## src/rtl/bru_pkg.sv

```systemverilog
// bru_pkg: shared types and constants for the branch redirect unit.
package bru_pkg;
  localparam int INSN_BYTES = 4;
  localparam int TAG_W = 6;
  typedef enum logic [1:0] {IDLE, REDIRECT, DRAIN} bru_state_e;
  typedef struct packed {
    logic [TAG_W-1:0] tag;
    logic             mispred;
  } branch_resolve_t;
  typedef struct packed {
    logic        valid;
    logic [63:0] pc;
  } redirect_t;
endpackage

```

## src/rtl/bru_perf_counter.sv

```systemverilog
// bru_perf_counter: enable-driven wrapping event counter.
module bru_perf_counter #(
  parameter int W = 32
) (
  input  logic         clk,
  input  logic         rst,
  input  logic         en_i,
  output logic [W-1:0] count_o
);
  logic [W-1:0] cnt_q;
  always_ff @(posedge clk) begin
    if (rst) cnt_q <= '0;
    else if (en_i) cnt_q <= cnt_q + W'(1);
  end
  assign count_o = cnt_q;
endmodule

```

## src/rtl/bru_redirect_unit.sv

```systemverilog
// bru_redirect_unit: resolves branches against prediction, reports to ROB, flushes and redirects fetch.
module bru_redirect_unit
  import bru_pkg::*;
#(
  parameter int ROB_TAG_W    = 6,
  parameter int DRAIN_CYCLES = 3,
  parameter int CNT_W        = 32
) (
  input  logic                 clk,
  input  logic                 rst,
  input  logic                 in_valid,
  output logic                 in_ready,
  input  logic                 in_taken,
  input  logic [63:0]          in_target,
  input  logic [63:0]          in_pc,
  input  logic [ROB_TAG_W-1:0] in_rob_tag,
  input  logic                 in_pred_taken,
  input  logic [63:0]          in_pred_target,
  output logic                 rob_resolve_valid,
  output logic [ROB_TAG_W-1:0] rob_resolve_tag,
  output logic                 rob_resolve_mispred,
  output logic                 flush_valid,
  output logic [ROB_TAG_W-1:0] flush_tag,
  output logic                 fe_redirect_valid,
  output logic [63:0]          fe_redirect_pc,
  input  logic                 fe_redirect_ready,
  output logic [CNT_W-1:0]     branch_count,
  output logic [CNT_W-1:0]     mispred_count
);
  localparam int DW = $clog2(DRAIN_CYCLES + 1);
  bru_state_e      state_q;
  logic [DW-1:0]   drain_q;
  branch_resolve_t res_q;
  redirect_t       redir_q;
  logic            rv_q, flush_q;
  logic            accept, mispred;
  logic [63:0]     seq_pc, act_pc, pred_pc;
  // Ready depends only on state and reset, never on in_valid.
  assign in_ready = (state_q == IDLE) && !rst;
  assign accept   = in_valid && in_ready;
  assign seq_pc   = in_pc + 64'(INSN_BYTES);
  assign act_pc   = in_taken ? in_target : seq_pc;
  assign pred_pc  = in_pred_taken ? in_pred_target : seq_pc;
  assign mispred  = act_pc != pred_pc;
  always_ff @(posedge clk) begin
    if (rst) begin
      state_q <= IDLE;
      drain_q <= '0;
      res_q   <= '0;
      redir_q <= '0;
      rv_q    <= 1'b0;
      flush_q <= 1'b0;
    end else begin
      rv_q    <= accept;
      flush_q <= accept && mispred;
      if (accept) res_q <= '{tag: TAG_W'(in_rob_tag), mispred: mispred};
      if (state_q == IDLE && accept && mispred) begin
        state_q <= REDIRECT;
        redir_q <= '{valid: 1'b1, pc: act_pc};
      end else if (state_q == REDIRECT && fe_redirect_ready) begin
        state_q       <= DRAIN;
        drain_q       <= DW'(DRAIN_CYCLES);
        redir_q.valid <= 1'b0;
      end else if (state_q == DRAIN) begin
        drain_q <= drain_q - DW'(1);
        if (drain_q == DW'(1)) state_q <= IDLE;
      end
    end
  end
  assign rob_resolve_valid   = rv_q;
  assign rob_resolve_tag     = ROB_TAG_W'(res_q.tag);
  assign rob_resolve_mispred = res_q.mispred;
  assign flush_valid         = flush_q;
  assign flush_tag           = ROB_TAG_W'(res_q.tag);
  assign fe_redirect_valid   = redir_q.valid;
  assign fe_redirect_pc      = redir_q.pc;
  bru_perf_counter #(.W(CNT_W)) u_branch_cnt (
    .clk(clk), .rst(rst), .en_i(accept), .count_o(branch_count)
  );
  bru_perf_counter #(.W(CNT_W)) u_mispred_cnt (
    .clk(clk), .rst(rst), .en_i(accept && mispred), .count_o(mispred_count)
  );
endmodule

```

## config.mk

```make
export PLATFORM = ihp-sg13g2
export DESIGN_NAME = bru_redirect_unit
export DESIGN_NICKNAME = d
export VERILOG_FILES = /design/src/rtl/bru_pkg.sv /design/src/rtl/bru_perf_counter.sv /design/src/rtl/bru_redirect_unit.sv
export SDC_FILE = /design/constraint.sdc
export NUM_CORES = 1
export LEC_CHECK = 0
export BUFFER_PORTS_ARGS = -buffer_cell sg13g2_buf_2
export CAP_MARGIN = 20
export CORE_UTILIZATION = 59
export CTS_BUF_LIST = sg13g2_buf_16
export CTS_CLUSTER_SIZE = 6
export DETAILED_ROUTE_END_ITERATION = 8
export PLACE_DENSITY_LB_ADDON = 0.05
export SYNTH_ARGS = -nofsm -noshare
export SYNTH_HDL_FRONTEND = slang
export SYNTH_SLANG_ARGS = --single-unit
```

## constraint.sdc

```tcl
create_clock -name clk -period 6 [get_ports clk]
set_input_delay 0.6 -clock clk [delete_from_list [all_inputs] [get_ports clk]]
set_output_delay 0.6 -clock clk [all_outputs]
set_load 0.1 [all_outputs]
```

==> summary.md, run 1 <==
| Metric | Value |
|---|---|
| Placer congestion estimate | `0.653` |
| Final Power | `0.00354 W` |
| Drt pass-1 iters | `5` |
| Slew at the pin closest to its max-slew limit | `0.917 ns` |
| Synth area leader | `dfrbpq_1` |
| DRC | `0` |
| Final ANT Viol Nets | `0` |
| Final Hold Viols | `0` |
| Max-fanout violation count | `1` |
| Inst Count DP | `2307` |
| Metal4 usage | `2.10%` |
| Hold Slack | `0.288 ns` |
| Clock tree buffer depth | `3` |
| # fillers | `2154` |
| Register area share after synthesis | `27.1%` |
| Synth top area share | `27.1%` |
| Routed Metal4 length | `7220 µm` |
| Post-synthesis cell area | `0.0256 mm²` |
| GR Layer Usage Metal3 | `26.0%` |
| Setup WS post-layout | `1.47 ns` |
| Placement row count | `54` |
| Global-route wire length before repair | `109000 µm` |
| Vias/cell | `6.50` |
| DP Worst Slack | `1.39 ns` |
| Setup crit start kind | `primary input` |
| DR vias | `15400` |
| Status | `finished with violations` |
| LEAKAGE | `922 nW` |
| Mean area per synthesized cell | `13.0 µm²` |
| CP arrival | `4.69 ns` |
| Total negative setup slack | `0 ns` |
| Commonest non-fill, non-tap cell in the layout | `buf_2` |
| Top post-synthesis cells by area | `dfrbpq_1 27%, xnor2_1 9.1%, nand2_1 7.6%` |
| Share of cells above drive strength 1 | `17.3%` |
| Primary FF master, synth | `dfrbpq_1` |
| Final wirelength | `75200 µm` |
| Area of the multi-input gates | `0.0156 mm²` |
| Hold Crit Class | `register to register` |
| Max H-tree Level | `5` |
| Well Taps | `0` |
| Area grow syn2layout | `18.3%` |
| Slew Limit Fails | `0` |
| Crit path time final | `4.53 ns` |
| Busiest grt layer | `Metal2` |
| Syn Inst Count | `1969` |
| Max-cap viol count | `0` |
| Die width | `243 µm` |
| CTS buffer count | `49` |
| Required time of the critical path | `6.15 ns` |
| DP HPWL | `62900 µm` |
| Violated checks | `max-fanout violations` |
| GRT Total Usage | `16.3%` |
| Metal2 wire length | `33900 µm` |
| Clock latency on the worst-skew pair | `0.29 ns` |
| Post-Layout Cell Count | `2370` |
| Final Setup Violations | `0` |
| IO Port Bufs | `348` |
| Worst Setup Path Type | `primary input to register` |
| Max transition margin | `63.4%` |
| DR iter-0 viols | `1412` |
| Gr ovfl total | `0` |
| Peak supply drop | `3.85 mV` |
| Critical path endpoint category | `register` |
| DR WL Metal3 | `33500 µm` |
| Sink Count | `142` |
| FF+latch count, synth | `142` |
| Initial Util | `60.4%` |
| Post-CTS Setup Repair Bufs | `0` |
| Commonest non-fill, non-tap cells in the layout | `348 x buf_2, 267 x nand2_1, 165 x o21ai_1, 161 x xnor2_1` |
| Core Area | `0.0424 mm²` |
| Fmax | `0.221 GHz` |
| YS warnings | `1` |
| Largest net degree at the start of global routing | `17` |
| Unrepaired setup endpoints after global routing | `no` |
| Layout net count | `2562` |
| Root Buffer | `buf_16` |
| Final period util | `75.6%` |
| Hold_buf cts | `0` |
| FF/Latch Area | `0.00696 mm²` |
| Avg WL per Cell | `31.7 µm` |
| CTS tree | `built` |
| Clk_skew | `0.00816 ns` |
| Crit-path max FO | `8` |
| PD cells | `117 mW/mm²` |
| Worst r2r path cells | `12` |
| WHS Path Cells | `2` |
| Initial antenna violation count | `0` |
| Vias in the first global route | `14600` |
| Clock slew at reported path FFs | `0.02 ns` |
| I/O pin cnt | `349` |
| Die Y | `243 µm` |
| # diodes | `0` |
| GR Layer Usage Metal2 | `38.3%` |
| PostCTS Resize Cnt | `0` |
| Overall die area | `0.0593 mm²` |
| Yosys cell types | `35` |
[routing by layer]
metal   vias to the layer above  share of wire, %
Metal1                     7408                 -
Metal2                     7015                45
Metal3                      926                45
Metal4                       48               9.6
Metal5                        -              0.78
[final cells by class]
| class | instances | area share (%) |
|---|---|---|
| clock buffer | 49 | 7.33 |
| tie | 142 | 3.40 |
| inverter | 61 | 1.14 |
| sequential | 142 | 22.9 |
| clock inverter | 14 | 0.251 |
| timing repair buffer | 482 | 13.6 |
| multi-input combinational | 1480 | 51.3 |
[cell usage after synthesis, drive strengths merged (47+ instances only)]
cell type and count:
nor3 54, nand4 84, xor2 89, o21ai 165
buf 285, a21oi 78, nand2 267, nor4 54
and4 47, dfrbpq 142, xnor2 161, nand3 89
inv 61, nor2 115
[stage by stage]
stage | utilization (%) | area (µm²)
floorplan | - | 26700
global placement | 66.1 | 28000
detailed placement | 66.1 | 28000
CTS | 71.5 | 30300
global route | 71.5 | 30300
finish | 71.5 | 30300
[worst max-delay path, stage by stage]
cell and delay [ns]:
buf_2 0.10, and4_1 0.29, nand3_1 0.29, buf_1 0.19, nor4_1 0.73, nand2_1 0.32, xnor2_1 0.19, nand4_1 0.13
nor4_1 0.18, o21ai_1 0.11, or4_1 0.23, o21ai_1 0.29, buf_1 0.26, buf_1 0.19, buf_1 0.20, buf_1 0.20
nand2_1 0.10, a21oi_1 0.09
[where the power goes]
part	internal (W)	switching, W	total, W
clock network	0.00119	0.000440	0.00163
logic	0.000172	0.000394	0.000566
registers	0.00133	0.0000151	0.00135
[flip-flops by register name, indices dropped and copies added (netlist names)]
name	flops
fe_redirect_pc	64
u_branch_cnt.count_o	32
u_mispred_cnt.count_o	32
flush_tag	6
drain_q	2
state_q	2
fe_redirect_valid	1
flush_valid	1
rob_resolve_mispred	1
rob_resolve_valid	1
[cells by family (layout without fill, tap and decap cells)]
group                     after synthesis  in the layout  synth area share (%)
AOI/OAI and AO/OA                     305            305                  11.6
other                                   1            142                0.0283
buffers and inverters                 346            606                  12.1
xor gates and xnor gates              250            250                  14.2
and+or+nand+nor                       882            882                  31.9
muxes                                  43             43                  3.04
DFF                                   142            142                  27.1
[worst paths after layout]
check,from,to,slack [ns]
max reg2reg,state_q[0]$_SDFFE_PP0P_,u_branch_cnt.count_o[31]$_SDFFE_PP0P_,3.19
min,fe_redirect_pc[41]$_SDFFE_PP0P_,fe_redirect_pc[41]$_SDFFE_PP0P_,0.29
max,in_pc[5],fe_redirect_pc[55]$_SDFFE_PP0P_,1.47
min reg2reg,fe_redirect_pc[41]$_SDFFE_PP0P_,fe_redirect_pc[41]$_SDFFE_PP0P_,0.29
No activity file was read; power rests on OpenSTA's default activity.
==> run 2: changes to the inputs <==
--- a/config.mk
+++ b/config.mk
@@ -7,7 +7,7 @@
 export LEC_CHECK = 0
 export BUFFER_PORTS_ARGS = -buffer_cell sg13g2_buf_2
 export CAP_MARGIN = 20
-export CORE_UTILIZATION = 59
+export CORE_UTILIZATION = 52
 export CTS_BUF_LIST = sg13g2_buf_16
 export CTS_CLUSTER_SIZE = 6
 export DETAILED_ROUTE_END_ITERATION = 8
==> constraint.sdc (replaced) <==
create_clock -name clk -period 3.8 [get_ports clk]
set_input_delay 0.38 -clock clk [delete_from_list [all_inputs] [get_ports clk]]
set_output_delay 0.38 -clock clk [all_outputs]
set_load 0.1 [all_outputs]
==> run 2 against run 1 <==
The flow still finishes with violations (max-fanout violations). Cell count grew 1.1%. Core utilization decreased by 8.4 points. Non-clock buffer count rose by 25. Critical path depth stayed put. Clock power rose by 59%. Power grew 59%. Clock-buffer cell count is the same. Wire length is 3.0% higher. Sequential share of layout area decreased by 0.19 points. Worst hold slack got worse by 0.033 ns. Largest power group unchanged.
==> summary.md, run 2 (synthesized netlist as in run 1, its figures left out) <==
| Metric | Value |
|---|---|
| Overall die area | `0.0661 mm² (+11%)` |
| Clock tree buffer depth | `3 (unchanged)` |
| Final period util | `88.0%` |
| Largest net degree at the start of global routing | `17 (unchanged)` |
| Fmax | `0.299 GHz` |
| CP arrival | `3.50 ns (-1.19 ns)` |
| IO Port Bufs | `348 (unchanged)` |
| Clock latency on the worst-skew pair | `0.30 ns (about the same)` |
| Layout net count | `2587 (+0.98%)` |
| DP HPWL | `65200 µm (+3.7%)` |
| I/O pin cnt | `349 (unchanged)` |
| Violated checks | `max-fanout violations` |
| Crit-path max FO | `8 (unchanged)` |
| Setup crit start kind | `primary input` |
| Placer congestion estimate | `0.602 (-7.8%)` |
| Total negative setup slack | `0 ns (unchanged)` |
| Drt pass-1 iters | `6 (+1)` |
| Reg2reg start | `state_q[0]$_SDFFE_PP0P_` |
| Crit path time final | `3.34 ns` |
| Final Hold Viols | `0 (unchanged)` |
| Hold_buf cts | `0 (unchanged)` |
| Sink Count | `142 (unchanged)` |
| GRT Total Usage | `15.0% (-1.3 points)` |
| Final ANT Viol Nets | `0 (unchanged)` |
| Critical path endpoint category | `register` |
| Well Taps | `0 (unchanged)` |
| Required time of the critical path | `3.96 ns (-2.19 ns)` |
| Gr ovfl total | `0 (unchanged)` |
| Clk_skew | `0.0282 ns (+0.0200 ns)` |
| R2R Path End | `u_branch_cnt.count_o[31]$_SDFFE_PP0P_` |
| Peak supply drop | `5.45 mV (+41%)` |
| DRC | `0 (unchanged)` |
| PD cells | `184 mW/mm² (+57%)` |
| Slew Limit Fails | `0 (unchanged)` |
| Share of cells above drive strength 1 | `17.7% (+0.40 points)` |
| Vias/cell | `6.40 (-1.5%)` |
| Commonest non-fill, non-tap cells in the layout | `358 x buf_2, 267 x nand2_1, 165 x o21ai_1, 161 x xnor2_1, 145 x buf_1` |
| R2r setup slk | `1.01 ns (-2.18 ns)` |
| CTS tree | `built` |
| Vias in the first global route | `14700 (+0.71%)` |
| Initial antenna violation count | `0 (unchanged)` |
| Max-cap viol count | `0 (unchanged)` |
| Critical path endpoint | `u_mispred_cnt.count_o[14]$_SDFFE_PP0P_` |
| PostCTS Resize Cnt | `0 (unchanged)` |
| Max transition margin | `79.5% (+16 points)` |
| Max FFs per register | `64 (unchanged)` |
| Unrepaired setup endpoints after global routing | `no` |
| Avg WL per Cell | `32.4 µm (+1.9%)` |
| Die width | `257 µm (+5.6%)` |
| DR vias | `15300 (-0.47%)` |
| Root Buffer | `buf_16` |
| Max H-tree Level | `5 (unchanged)` |
| Placement row count | `58 (+7.4%)` |
| Post-CTS Setup Repair Bufs | `0 (unchanged)` |
| Max-fanout violation count | `1 (unchanged)` |
| CTS buffer count | `49 (unchanged)` |
| Critical Path Start | `in_pc[4]` |
| # diodes | `0 (unchanged)` |
| Area grow syn2layout | `19.3%` |
| Worst r2r path cells | `12 (unchanged)` |
| Final wirelength | `77500 µm (+3.0%)` |
| Utilization after layout | `63.0% (-8.4 points)` |
| Clock slew at reported path FFs | `0.02 ns (about the same)` |
| Die Y | `257 µm (+5.6%)` |
| Final Setup Violations | `0 (unchanged)` |
| Hold Crit Class | `primary input to register` |
| LEAKAGE | `1270 nW (+37%)` |
| Worst Setup Path Type | `primary input to register` |
| Core Area | `0.0485 mm² (+14%)` |
| DR iter-0 viols | `1502 (+6.4%)` |
| Commonest non-fill, non-tap cell in the layout | `buf_2` |
| Global-route wire length before repair | `112000 µm (+2.5%)` |
| Slew at the pin closest to its max-slew limit | `0.514 ns (-0.403 ns)` |
| Status | `finished with violations` |
| Initial Util | `52.8% (-7.6 points)` |
run 2: power breakdown:
| part | total (W) | internal, W | switching [W] |
|---|---|---|---|
| logic | 0.000905 | 0.000277 | 0.000628 |
| clock network | 0.00259 | 0.00188 | 0.000709 |
| registers | 0.00213 | 0.00211 | 0.0000238 |
run 2: worst max-delay path, cell delays in order:
cell and delay, ns:
buf_2 0.11, nand4_1 0.37, or4_1 0.34, nor4_2 0.27, buf_1 0.17, nand4_1 0.14
xor2_1 0.25, xnor2_1 0.16, a221oi_1 0.16, nand4_1 0.17, or4_1 0.21, o21ai_1 0.09
buf_2 0.16, inv_8 0.06, buf_2 0.11, buf_1 0.13, a21o_1 0.13, a21oi_1 0.06
run 2: worst min path at each step:
stage / start / endpoint / cells past startpoint
after floorplan: drain_q[0]$_SDFFE_PP0P_ / drain_q[0]$_SDFFE_PP0P_ / 2
after global placement: fe_redirect_pc[40]$_SDFFE_PP0P_ / fe_redirect_pc[40]$_SDFFE_PP0P_ / 2
after detailed placement: fe_redirect_pc[40]$_SDFFE_PP0P_ / fe_redirect_pc[40]$_SDFFE_PP0P_ / 2
after CTS: in_rob_tag[2] / flush_tag[2]$_SDFFE_PP0P_ / 3
after global routing: in_rob_tag[5] / flush_tag[5]$_SDFFE_PP0P_ / 3
final: in_rob_tag[5] / flush_tag[5]$_SDFFE_PP0P_ / 3
run 2: cell type report:
cell class / instances / area (µm²)
fill: 2735 / 17900
multi-input combinational: 1480 / 15600
sequential: 142 / 6960
timing repair buffer: 507 / 4390
clock buffer: 49 / 2220
tie: 142 / 1030
inverter: 61 / 345
clock inverter: 14 / 76.2
run 2: routing by layer:
metal   track usage (%)  vias up  wire (µm)
Metal5           0.0950        -        233
Metal2             35.7     7110      35700
Metal4            0.734       24       5880
Metal1                -     7456          -
Metal3             24.6      734      35600
run 2: metrics by stage:
| step | hold WS [ns] | setup slack, ns | area (µm²) | power [W] | std cells |
|---|---|---|---|---|---|
| 3_5_place_dp | 0.282 | 0.207 | 28300 | 0.00303 | 2332 |
| 5_1_grt | 0.175 | 0.339 | 30600 | 0.00579 | 2395 |
| 6_report | 0.255 | 0.457 | 30600 | 0.00562 | 2395 |
| 3_3_place_gp | 0.280 | 0.206 | 28300 | 0.00303 | 2332 |
| 2_1_floorplan | 0.304 | 0.531 | 26700 | 0.00279 | 2110 |
| 4_1_cts | 0.214 | 0.542 | 30600 | 0.00563 | 2395 |
==> run 3: changes to the inputs <==
--- a/config.mk
+++ b/config.mk
@@ -12,6 +12,8 @@
 export CTS_CLUSTER_SIZE = 6
 export DETAILED_ROUTE_END_ITERATION = 8
 export PLACE_DENSITY_LB_ADDON = 0.05
+export RECOVER_POWER = 25
+export SLEW_MARGIN = 30
 export SYNTH_ARGS = -nofsm -noshare
 export SYNTH_HDL_FRONTEND = slang
 export SYNTH_SLANG_ARGS = --single-unit
==> run 3 against run 2 <==
The run still ends with max-fanout violations unresolved. Clock-buffer cell count stayed put. Cell count is the same. Worst setup slack lost 0.0093 ns. Critical path depth unchanged. Critical path type unchanged.
==> summary.md, run 3 (synthesized netlist as in run 1, its figures left out) <==
| Metric | Value |
|---|---|
| Status | `finished with violations` |
| Violated checks | `max-fanout violations` |
| Clock latency on the worst-skew pair | `0.30 ns (about the same)` |
| Final Hold Viols | `0 (unchanged)` |
| Well Taps | `0 (unchanged)` |
| Slew at the pin closest to its max-slew limit | `0.517 ns (+0.00359 ns)` |
| Peak supply drop | `5.32 mV (-2.4%)` |
| Layout net count | `2587 (unchanged)` |
| Clock slew at reported path FFs | `0.02 ns (about the same)` |
| Max FFs per register | `64 (unchanged)` |
| Max transition margin | `79.4% (-0.14 points)` |
| DRC | `0 (unchanged)` |
| Setup crit start kind | `primary input` |
| Critical path endpoint category | `register` |
| Sw frac | `24.2% (+0.027 points)` |
| I/O pin cnt | `349 (unchanged)` |
| # diodes | `0 (unchanged)` |
| PD cells | `184 mW/mm² (+0.21%)` |
| Avg WL per Cell | `32.3 µm (-0.21%)` |
| LEAKAGE | `1270 nW (+0.24%)` |
| Final wirelength | `77300 µm (-0.21%)` |
| CTS buffer count | `49 (unchanged)` |
| CP max-delay cell | `nand4_1` |
| CP bufs+invs | `6 (unchanged)` |
| DR vias | `15400 (+0.22%)` |
| Sink Count | `142 (unchanged)` |
| GRT Total Usage | `15.0% (unchanged)` |
| CTS tree | `built` |
| Hold_buf cts | `0 (unchanged)` |
| Worst Setup Path Type | `primary input to register` |
| Vias in the first global route | `14700 (unchanged)` |
| Area of the multi-input gates | `0.0156 mm² (about the same)` |
| R2r setup slk | `0.95 ns (-0.06 ns)` |
| Pint | `0.00425 W (-0.24%)` |
| Final Setup Violations | `0 (unchanged)` |
| CP arrival | `3.51 ns (about the same)` |
| Max-cap viol count | `0 (unchanged)` |
| Share of cells above drive strength 1 | `15.0% (-2.8 points)` |
| Crit path time final | `3.35 ns (+0.00929 ns)` |
| Hold Slack | `0.254 ns (-0.000329 ns)` |
| Fmax | `0.298 GHz (-0.28%)` |
| Sequential fraction of design power | `37.9% (about the same)` |
| Drt pass-1 iters | `5 (-1)` |
| PostCTS Resize Cnt | `0 (unchanged)` |
| Placer congestion estimate | `0.602 (unchanged)` |
| Max-fanout violation count | `1 (unchanged)` |
| Slew Limit Fails | `0 (unchanged)` |
| Die Y | `257 µm (unchanged)` |
| Die width | `257 µm (unchanged)` |
| Final period util | `88.2% (+0.24 points)` |
| DP HPWL | `65200 µm (unchanged)` |
| Root Buffer | `buf_16` |
| Post-CTS Setup Repair Bufs | `0 (unchanged)` |
| Gr ovfl total | `0 (unchanged)` |
| Max H-tree Level | `5 (unchanged)` |
| Largest net degree at the start of global routing | `17 (unchanged)` |
| Area grow syn2layout | `18.8%` |
| Total negative setup slack | `0 ns (unchanged)` |
| Global-route wire length before repair | `112000 µm (unchanged)` |
| Commonest non-fill, non-tap cell in the layout | `buf_2` |
| Psw | `0.00136 W (about the same)` |
| Initial antenna violation count | `0 (unchanged)` |
| Initial Util | `52.8% (unchanged)` |
| Placement row count | `58 (unchanged)` |
| Crit-path max FO | `8 (unchanged)` |
| Overall die area | `0.0661 mm² (unchanged)` |
| IO Port Bufs | `348 (unchanged)` |
| Required time of the critical path | `3.96 ns (about the same)` |
| # fillers | `2745 (+0.37%)` |
| FF/Latch Area | `0.00696 mm² (unchanged)` |
| Largest stage delay, worst path | `0.38 ns (about the same)` |
| Clk network pwr share | `46.1% (about the same)` |
| Clock tree buffer depth | `3 (unchanged)` |
| DR iter-0 viols | `1457 (-3.0%)` |
| Core Area | `0.0485 mm² (unchanged)` |
| Clk_skew | `0.0285 ns (+0.000306 ns)` |
| Logic pwr share | `15.9% (-0.2 points)` |
| CP delay by family, top | `simple AND/OR/NAND/NOR gates` |
| Vias/cell | `6.41 (+0.22%)` |
| Unrepaired setup endpoints after global routing | `no` |
| Crit path cell chain | `buf_2 > nand4_1 > or4_1 > nor4_2 > buf_1 > nand4_1 > xor2_1 > xnor2_1 > a221oi_1 > nand4_1 > or4_1 > o21ai_1 > buf_2 > inv_8 > buf_2 > buf_1 > a21o_1 > a21oi_1` |
| Final ANT Viol Nets | `0 (unchanged)` |
| Commonest non-fill, non-tap cells in the layout | `293 x buf_2, 267 x nand2_1, 210 x buf_1, 165 x o21ai_1, 161 x xnor2_1` |
| Hold Crit Class | `primary input to register` |
-- run 3: cell count changes in the layout (fill, tap and decap cells not counted) --
cell | previous run | this run
buf_2 | 358 | 293
nor3_1 | 48 | 49
nor3_2 | 6 | 5
buf_1 | 145 | 210
-- run 3: stage by stage --
step                worst slack (ns)  cell area (µm²)  util (%)  total power, W  cells
finish                         0.448            30500      62.8         0.00561   2395
global route                   0.339            30500      62.8         0.00578   2395
CTS                            0.542            30600      63.0         0.00563   2395
detailed placement             0.207            28300      58.3         0.00303   2332
global placement               0.206            28300      58.3         0.00303   2332
floorplan                      0.531            26700         -         0.00279   2110
-- run 3: path summary, 6_finish.rpt --
path / startpoint / to / cells after the start
max: in_pc[4] / u_mispred_cnt.count_o[14]$_SDFFE_PP0P_ / 18
min: in_rob_tag[2] / flush_tag[2]$_SDFFE_PP0P_ / 3
max reg2reg: state_q[0]$_SDFFE_PP0P_ / u_branch_cnt.count_o[31]$_SDFFE_PP0P_ / 12
min reg2reg: fe_redirect_pc[40]$_SDFFE_PP0P_ / fe_redirect_pc[40]$_SDFFE_PP0P_ / 2
-- run 3: cell type report --
class                           instances  area share [%]
Tie cell                              142            3.38
Inverter                               61            1.13
Clock buffer                           49            7.30
Clock inverter                         14           0.250
Timing Repair Buffer                  507            14.0
Sequential cell                       142            22.8
Multi-Input combinational cell       1480            51.1
-- run 3: layer usage --
layer | vias to the layer above | GRT usage, % | wire length, µm
Metal1 | 7454 | - | -
Metal5 | - | 0.0950 | 296
Metal3 | 812 | 24.6 | 35500
Metal2 | 7067 | 35.7 | 35500
Metal4 | 24 | 0.734 | 6050
-- run 3: worst register-to-register path, delay by kind of cell (launching register included) --
family | cells | stage delay [ns]
DFF | 1 | 0.22
and+or+nand+nor | 11 | 2.43
AOI/OAI and AO/OA | 1 | 0.07
-- run 3: power groups by stage --
stage	clock [W]	combinational, W	sequential [W]
2_1_floorplan	0	0.000451	0.00233
3_3_place_gp	0	0.000884	0.00214
3_5_place_dp	0	0.000889	0.00214
4_1_cts	0.00260	0.000893	0.00213
5_1_grt	0.00269	0.000957	0.00213
6_report	0.00259	0.000894	0.00213
